==> src/rtl/delay_align_search_pkg.sv <==
// Shared types and default parameters for the delay-line alignment search.
package delay_align_search_pkg;

  localparam int unsigned SYM_W           = 2;
  localparam int unsigned TAP_W           = 4;
  localparam int unsigned DEF_NUM_TAPS    = 11;
  localparam int unsigned DEF_SETTLE_SYMS = 16;
  localparam int unsigned DEF_WINDOW      = 256;
  localparam int unsigned DEF_LOCK_THRESH = 8;
  localparam int unsigned DEF_CNT_W       = 9;

  typedef enum logic [2:0] {
    ST_IDLE    = 3'd0,
    ST_SETTLE  = 3'd1,
    ST_MEASURE = 3'd2,
    ST_NEXT    = 3'd3,
    ST_DONE    = 3'd4
  } state_e;

endpackage

==> src/rtl/delay_align_search_sym_err_counter.sv <==
// Window/error counter: counts qualified symbol strobes and reference/decision mismatches.
// err_nxt (count including the current strobe) exists only with DELAY_ALIGN_TRACK_EN.
module sym_err_counter
  import delay_align_search_pkg::*;
#(
  parameter int unsigned CNT_W  = DEF_CNT_W,
  parameter int unsigned WINDOW = DEF_WINDOW
) (
  input  logic             clk,
  input  logic             rst_n,
  input  logic             clr,
  input  logic             en,
  input  logic             sym_clk_en,
  input  logic [SYM_W-1:0] ref_sym,
  input  logic [SYM_W-1:0] rx_sym,
  output logic [CNT_W-1:0] err_cnt,
`ifdef DELAY_ALIGN_TRACK_EN
  output logic [CNT_W-1:0] err_nxt,
`endif
  output logic             done
);

  logic             hit;
  logic             mis;
  logic             win_last;
  logic [CNT_W-1:0] err_inc;
  logic [CNT_W-1:0] win_cnt_q, win_cnt_d;
  logic [CNT_W-1:0] err_cnt_q, err_cnt_d;

  always_comb begin
    hit       = en && sym_clk_en;
    mis       = (ref_sym != rx_sym);
    win_last  = (win_cnt_q == CNT_W'(WINDOW - 1));
    err_inc   = err_cnt_q + {{(CNT_W-1){1'b0}}, mis};
    win_cnt_d = win_cnt_q;
    err_cnt_d = err_cnt_q;
    if (clr) begin
      win_cnt_d = '0;
      err_cnt_d = '0;
    end else if (hit) begin
      win_cnt_d = win_cnt_q + CNT_W'(1);
      err_cnt_d = err_inc;
    end
  end

  always_ff @(posedge clk or negedge rst_n) begin
    if (!rst_n) begin
      win_cnt_q <= '0;
      err_cnt_q <= '0;
    end else begin
      win_cnt_q <= win_cnt_d;
      err_cnt_q <= err_cnt_d;
    end
  end

  // done fires on the WINDOW-th strobe itself so the FSM leaves with that compare already counted
  assign done    = hit && win_last;
  assign err_cnt = err_cnt_q;
`ifdef DELAY_ALIGN_TRACK_EN
  assign err_nxt = err_inc;
`endif

endmodule

==> src/rtl/delay_align_search.sv <==
// Sweeps the delay-line tap select, measures symbol errors per tap and locks to the best tap.
// Optional post-lock tracking with automatic re-search: define DELAY_ALIGN_TRACK_EN.
module delay_align_search
  import delay_align_search_pkg::*;
#(
  parameter int unsigned NUM_TAPS    = DEF_NUM_TAPS,
  parameter int unsigned SETTLE_SYMS = DEF_SETTLE_SYMS,
  parameter int unsigned WINDOW      = DEF_WINDOW,
  parameter int unsigned LOCK_THRESH = DEF_LOCK_THRESH,
  parameter int unsigned CNT_W       = DEF_CNT_W
) (
  input  logic             sys_clk,
  input  logic             reset,
  input  logic             sym_clk_en,
  input  logic             start,
  input  logic [SYM_W-1:0] ref_sym,
  input  logic [SYM_W-1:0] rx_sym,
  output logic [TAP_W-1:0] delay_change,
  output logic             busy,
  output logic             locked,
  output logic             fail,
  output logic [CNT_W-1:0] best_err
);

  localparam int unsigned SET_W = (SETTLE_SYMS > 1) ? $clog2(SETTLE_SYMS) : 1;

  state_e             state_q, state_d;
  logic [TAP_W-1:0]   tap_q, tap_d;
  logic [TAP_W-1:0]   delay_q, delay_d;
  logic [TAP_W-1:0]   best_tap_q, best_tap_d;
  logic [CNT_W-1:0]   best_err_q, best_err_d;
  logic [SET_W-1:0]   settle_q, settle_d;
  logic               busy_q, busy_d;
  logic               locked_q, locked_d;
  logic               fail_q, fail_d;

  logic               cnt_clr;
  logic               cnt_en;
  logic               win_done;
  logic               restart;
  logic [CNT_W-1:0]   err_cnt;
`ifdef DELAY_ALIGN_TRACK_EN
  logic [CNT_W-1:0]   err_nxt;
`endif

  sym_err_counter #(
    .CNT_W  (CNT_W),
    .WINDOW (WINDOW)
  ) u_err_cnt (
    .clk        (sys_clk),
    .rst_n      (reset),
    .clr        (cnt_clr),
    .en         (cnt_en),
    .sym_clk_en (sym_clk_en),
    .ref_sym    (ref_sym),
    .rx_sym     (rx_sym),
    .err_cnt    (err_cnt),
`ifdef DELAY_ALIGN_TRACK_EN
    .err_nxt    (err_nxt),
`endif
    .done       (win_done)
  );

  // Kept apart from the FSM block so win_done does not feed back into its own enable
`ifdef DELAY_ALIGN_TRACK_EN
  assign cnt_en = (state_q == ST_MEASURE) || ((state_q == ST_IDLE) && locked_q);
`else
  assign cnt_en = (state_q == ST_MEASURE);
`endif

  always_comb begin
    state_d    = state_q;
    tap_d      = tap_q;
    delay_d    = delay_q;
    best_tap_d = best_tap_q;
    best_err_d = best_err_q;
    settle_d   = settle_q;
    busy_d     = busy_q;
    locked_d   = locked_q;
    fail_d     = fail_q;
    cnt_clr    = 1'b0;
    restart    = start;

    unique case (state_q)
      ST_IDLE: begin
`ifdef DELAY_ALIGN_TRACK_EN
        if (locked_q && win_done) begin
          if (err_nxt > CNT_W'(LOCK_THRESH)) begin
            restart = 1'b1;
          end else begin
            cnt_clr = 1'b1;
          end
        end
`endif
      end
      ST_SETTLE: begin
        if (sym_clk_en) begin
          if (settle_q == SET_W'(SETTLE_SYMS - 1)) begin
            state_d = ST_MEASURE;
            cnt_clr = 1'b1;
          end else begin
            settle_d = settle_q + SET_W'(1);
          end
        end
      end
      ST_MEASURE: begin
        if (win_done) begin
          state_d = ST_NEXT;
        end
      end
      ST_NEXT: begin
        if (err_cnt < best_err_q) begin
          best_err_d = err_cnt;
          best_tap_d = tap_q;
        end
        if (tap_q == TAP_W'(NUM_TAPS - 1)) begin
          state_d = ST_DONE;
        end else begin
          tap_d    = tap_q + TAP_W'(1);
          delay_d  = tap_q + TAP_W'(1);
          settle_d = '0;
          state_d  = ST_SETTLE;
        end
      end
      ST_DONE: begin
        delay_d  = best_tap_q;
        busy_d   = 1'b0;
        locked_d = (best_err_q <= CNT_W'(LOCK_THRESH));
        fail_d   = (best_err_q > CNT_W'(LOCK_THRESH));
        cnt_clr  = 1'b1;
        state_d  = ST_IDLE;
      end
      default: state_d = ST_IDLE;
    endcase

    // Applied last so a (re)start overrides whatever the current state decided
    if (restart) begin
      state_d    = ST_SETTLE;
      tap_d      = '0;
      delay_d    = '0;
      best_tap_d = '0;
      best_err_d = '1;
      settle_d   = '0;
      busy_d     = 1'b1;
      locked_d   = 1'b0;
      fail_d     = 1'b0;
      cnt_clr    = 1'b1;
    end
  end

  always_ff @(posedge sys_clk or negedge reset) begin
    if (!reset) begin
      state_q    <= ST_IDLE;
      tap_q      <= '0;
      delay_q    <= '0;
      best_tap_q <= '0;
      best_err_q <= '0;
      settle_q   <= '0;
      busy_q     <= 1'b0;
      locked_q   <= 1'b0;
      fail_q     <= 1'b0;
    end else begin
      state_q    <= state_d;
      tap_q      <= tap_d;
      delay_q    <= delay_d;
      best_tap_q <= best_tap_d;
      best_err_q <= best_err_d;
      settle_q   <= settle_d;
      busy_q     <= busy_d;
      locked_q   <= locked_d;
      fail_q     <= fail_d;
    end
  end

  assign delay_change = delay_q;
  assign busy         = busy_q;
  assign locked       = locked_q;
  assign fail         = fail_q;
  assign best_err     = best_err_q;

endmodule

==> config.mk <==
export PLATFORM = asap7
export DESIGN_NAME = delay_align_search
export DESIGN_NICKNAME = d
export VERILOG_FILES = /design/src/rtl/delay_align_search_pkg.sv /design/src/rtl/delay_align_search_sym_err_counter.sv /design/src/rtl/delay_align_search.sv
export SDC_FILE = /design/constraint.sdc
export NUM_CORES = 1
export LEC_CHECK = 0
export BUFFER_PORTS_ARGS = -buffer_cell BUFx2_ASAP7_75t_R
export CORE_MARGIN = 1
export CORE_UTILIZATION = 54
export CORNER = BC
export CTS_CLUSTER_DIAMETER = 20
export DETAILED_ROUTE_END_ITERATION = 8
export PLACE_DENSITY = 0.77
export SYNTH_ARGS = -nofsm -noshare
export SYNTH_HDL_FRONTEND = slang
export SYNTH_SLANG_ARGS = --single-unit
==> constraint.sdc <==
# times in ps, capacitances in fF
create_clock -name sys_clk -period 219 [get_ports sys_clk]
set_clock_uncertainty 15 [all_clocks]
set_input_delay 43.8 -clock sys_clk [delete_from_list [all_inputs] [get_ports sys_clk]]
set_output_delay 43.8 -clock sys_clk [all_outputs]
set_load 10 [all_outputs]
---- Yosys cells after proc, flatten, opt, wreduce, memory -nomap -nowiden ----
Index checks and enable logic that the tools add are counted.
word-level totals
  register bits after elaboration ......... 49
  bits in latches ......................... 0
  memory bits (writable) .................. 0
  memory bits (read-only) ................. 0
  input bits .............................. 8
  output and inout port bits .............. 16
  logic and storage cells ................. 83
  memories kept ........................... 0
operators by class
  $add $sub $neg .......................... 4
  $mul .................................... 0
  divide/modulo/power cells ............... 0
  $lt $le $gt $ge ......................... 3
  equality and inequality tests ........... 15
  shifts and indexed selects .............. 0
  multiplexer cells ....................... 36
  bitwise gates (word level) .............. 0
  reductions and logical operators ........ 14
operator list
  operator                                                               number
  9-bit two-way mux                                                      7
  4-bit two-way mux                                                      11
  4-bit case mux with 2 select lines                                     2
  3-bit two-way mux                                                      5
  3-bit inequality test, second input constant                           5
  3-bit case mux with 4 select lines                                     1
  9-bit by 1-bit adder with 9-bit output                                 1
  9-bit by 1-bit adder with 9-bit output, second input constant          1
  9-bit by 8-bit == test with 1-bit output, second input constant        1
  9-bit by 4-bit > comparator with 1-bit output, second input constant   1
  9-bit by 4-bit <= comparator with 1-bit output, second input constant  1
  9-bit less-than comparator                                             1
  1-bit two-way mux                                                      9
  4-bit by 1-bit adder with 4-bit output, second input constant          2
  4-bit == test, second input constant                                   2
  4-bit AND reduction                                                    2
  2-bit nonzero test                                                     4
  3-bit by 2-bit == test with 1-bit output, second input constant        2
  2-bit AND reduction                                                    3
  3-bit nonzero test                                                     2
  2-bit inequality test, second input constant                           2
  3-bit by 1-bit == test with 1-bit output, second input constant        1
  3-bit == test, second input constant                                   1
  3-bit zero test                                                        1
  3 further kinds                                                        4

---- Depth between registers and ports, before layout ----
  depth in word-level cells ............... 6
  depth in mapped cells ................... 9
  mapped depth without buffers ............ 7

---- Modules after synthesis ----
From an unflattened synthesis, not the netlist that was laid out.
unflattened totals
  cell total of the unflattened synthesis .. 291
  area total of the unflattened synthesis .. 42.063 um^2
by module, submodules not included
  module              instances  cells an instance  area an instance (um^2)  sequential area each (um^2)
  delay_align_search  1          194                27.629                   11.751
  sym_err_counter     1          97                 14.434                   6.823

---- Worst setup path after synthesis ----
No wires, ideal clock.
  path type ............................... register to register
  from .................................... reg best_err_q[2], in the netlist best_err[2]
  to ...................................... reg best_err_q[1], in the netlist best_err[1]
  library setup time ...................... 5.5 ps
  arrival time ............................ 219.6 ps
  data required time ...................... 198.5 ps
  path slack .............................. -21.1 ps
  stages on the path, launching flop included .. 10
  buffers on the path ..................... 2
  period minus slack after synthesis ...... 240.1 ps
  cells stage by stage .................... DFFASRHQNx1 INVx1 AO22x1 OA22x2 OAI21x1 AO221x1 BUFx6f BUFx12f AND3x2 NOR2x2
on the way
  cells in the longest elaborated chain, start to end .. 3
RTL lines
  element                               line                       source
  from (decl)                           delay_align_search.sv:31   logic [CNT_W-1:0] best_err_q, best_err_d;
  from (signal assigned)                delay_align_search.sv:167  best_err_q <= best_err_d;
  9-bit less-than comparator            delay_align_search.sv:112  if (err_cnt < best_err_q) begin
  2-bit nonzero test (no source line)   n/a
  2-bit AND reduction (no source line)  n/a
No other way between the ends.
A chain may end at the register's enable or synchronous reset.

---- Worst setup path after layout ----
  from .................................... reg best_err_q[4], in the netlist best_err[4]
  to ...................................... reg best_err_q[5], in the netlist best_err[5]
Same word-level chain as after synthesis.

==> results.py <==
metrics = {
    "setup_path": {
        "cp.arrival_ps": 250,
        "endpoint_kind": "register",
        "critPathRequiredTime_ps": 243,
        "worst_setup_path_start_kind": "register",
        "path_class": "register to register",
        "cp_max_fo": 8,
    },
    "power": {
        "power.share.clock_pct": 35.2,
        "power_frac_comb_pct": 22.0,
        "p_int_mw": 0.379,
        "pwr_density_cell_nw_per_um2": 10600,
        "seqPwrFrac_pct": 42.8,
        "peakVddDrop_v": 0.00334,
        "switchingPower_mw": 0.189,
        "p_total_mw": 0.568,
        "switching_share_pct": 33.3,
        "p_leak_nw": 34.4,
    },
    "layout": {
        "drive_above_1_share_pct": 43.8,
        "fin_util_pct": 70.7,
        "antennaDiodeCount": 0,
        "postLayoutCellArea_um2": 53.7,
        "nets": 429,
        "final_cell_mix": "BUFx3, DFFASRHQNx1, TIEHIx1",
        "fill_cells": 382,
        "fin_cells": 486,
        "final_common_cell": "BUFx3",
        "syn_to_final_growth_pct": 27.6,
    },
    "route": {
        "routed-wl-m4_um": 59,
        "drt_first_pass_iters": 4,
        "routedWlPerCell_um": 1.62,
        "viasPerCell": 6.48,
        "num_vias": 3147,
        "wirelength_um": 785,
        "drtAntennaViolNets": 0,
        "wl_m2_um": 283,
        "initialDrtViolationCount": 77,
        "wl_m3_um": 431,
        "drc_errors": 0,
    },
    "floorplan": {
        "start_util_pct": 55.4,
        "rows": 32,
        "die_area_um2": 117,
        "die_height_um": 10.8,
        "core_um2": 76.0,
        "pin_count": 24,
        "die_x_um": 10.8,
    },
    "timing": {
        "worst_slew_pin_slew_ps": 84.1,
        "period_needed_ps": 226,
        "max_freq_ghz": 4.42,
        "finalWorstSetupSlack_ps": -7.48,
        "hold_slack_ps": 3.28,
        "setup_viol": 13,
        "slew_headroom_pct": 73.7,
        "hold_viol_final": 0,
        "final-max-slew-violation-count": 0,
        "period_share_pct": 103,
        "rsz0062_at_grt": "true",
        "setup_tns_ps": -56.3,
    },
    "placed_design": {
        "gp_congestion": 0.557,
        "portBuffers": 23,
        "hpwl_um": 578,
        "dp_worst_setup_slack_ps": -6.82,
        "placed_cell_area_um2": 51.0,
        "placedCellCount": 463,
    },
    "flow_run": {
        "maxCapViolCount": 0,
    },
    "yosys": {
        "ys_ff_latch": 49,
        "ys_warn_count": 1,
        "synth_cell_types": 38,
        "netlist_area_um2": 42.1,
        "synth_largest_area_cell": "DFFASRHQNx1",
        "synth_top_area_share_pct": 44.1,
        "seq_area_frac_synth_pct": 44.1,
        "synth_area_per_cell_um2": 0.144,
        "synth_cells": 293,
        "ys.flop_type": "DFFASRHQNx1",
        "async_flop_share_pct": 100,
        "synth.area.top_cells": "DFFASRHQNx1, AND3x1, OR3x1",
    },
    "global_route": {
        "grt_pass1_vias": 2930,
        "grt_pass1_wl_um": 1300,
        "grt_remaining_overflow": 0,
        "grt_usage_pct": 8.15,
        "grt_max_degree": 32,
    },
    "run_status": {
        "failed_checks": "negative setup slack",
        "status": "finished with violations",
    },
    "clock_network": {
        "worstSkewPairLatency_ps": 43,
        "cts_root_buffer": "BUFx2",
        "clkTransAtPathRegs_ps": 35,
        "numCtsBuffers": 5,
        "h-tree-depth": 2,
        "cts_sinks": 49,
        "cts_tree": "built",
        "cts_max_path_buffers": 2,
    },
    "hold_path": {
        "hold_class": "input port to asynchronous set/reset pin",
    },
}
worst max-delay path, stage by stage (launching register included):
cell and delay (ps):
DFFASRHQNx1 57, INVx3 8, AO222x2 31, OR3x1 21, NOR2x1 10, AO221x2 29, BUFx6f 17, AND3x2 23
NOR2x2 8
metal layers:
metal / vias up / share of wire (%) / global-route usage (%)
M7: - / 0 / 0
M6: 0 / 0 / 0
M4: 17 / 7.5 / 1.81
M2: 1756 / 36 / 18.1
M3: 165 / 55 / 18.2
M1: 1209 / - / -
M5: 0 / 1.4 / 1.32
sequential cells by signal (all words and copies together) (netlist names):
signal,cells
tap_q,4
best_tap_q,4
settle_q,4
u_err_cnt.err_cnt,9
busy,1
best_err,9
state_q,3
fail,1
locked,1
delay_change,4
u_err_cnt.win_cnt_q,9
timing repair:
item,in CTS,in global routing
gates resized for setup,2,7
pin swaps,10,11
hold buffers,1,0
setup endpoints to repair,29,23
endpoints found under the hold margin,24,0
gates cloned,0,1
setup buffers,7,6
final timing paths:
check	startpoint	endpoint	slack (ps)	cells past startpoint
worst max-delay path	best_err[4]	best_err[5]	-7	8
worst min-delay path	reset	u_err_cnt.win_cnt_q[4]	3	2
worst max register to register	best_err[4]	best_err[5]	-7	8
worst min register to register	delay_change[2]	delay_change[2]	24	1
max in group asynchronous	reset	best_tap_q[2]	127	3
min in group sys_clk	sym_clk_en	state_q[1]	13	3
cell usage after synthesis (2+ instances only):
cell and count:
AND3x1 28, AO222x2 2, AND2x2 16, AND3x2 7, OA22x2 2, BUFx2 6, AO21x1 10, OA211x2 10
DFFASRHQNx1 49, XNOR2x2 7, INVx2 5, AND5x1 2, BUFx3 5, OA21x2 12, OR2x2 7, BUFx6f 3
NOR2x2 6, NAND2x1 11, NOR2x1 8, OR3x2 2, OAI21x1 15, OR3x1 24, AOI21x1 3, OR4x1 6
INVx1 29, XOR2x2 5, AOI221x1 2
power by group through the flow:
stage / Combinational [mW] / Clock, mW / Sequential, mW
floorplan: 0.0796 / 0 / 0.256
global placement: 0.118 / 0 / 0.250
detailed placement: 0.120 / 0 / 0.251
CTS: 0.122 / 0.201 / 0.243
global route: 0.131 / 0.209 / 0.244
finish: 0.125 / 0.200 / 0.243
final cells by class:
class                           count  area (um^2)  share of cell area (%)
Inverter                           35         1.76                    3.28
Clock buffer                        7        0.773                    1.44
Timing Repair Buffer               87         7.80                    14.5
Sequential cell                    49         18.6                    34.6
Tie cell                           49         2.14                    3.99
Tap cell                           64         1.87                    3.47
Multi-Input combinational cell    194         20.7                    38.6
Clock inverter                      1        0.102                   0.190
cell families (layout without fill, tap and decap cells):
| kind of cell | Yosys count | in the layout | synth area share (%) |
|---|---|---|---|
| and+or+nand+nor | 120 | 120 | 26.7 |
| AOI/OAI and AO/OA | 61 | 62 | 16.9 |
| buffers and inverters | 50 | 130 | 7.65 |
| DFF | 49 | 49 | 44.1 |
| xor gates and xnor gates | 12 | 12 | 4.57 |
| other | 1 | 49 | 0.104 |
Power figures use the tool's default switching activity.
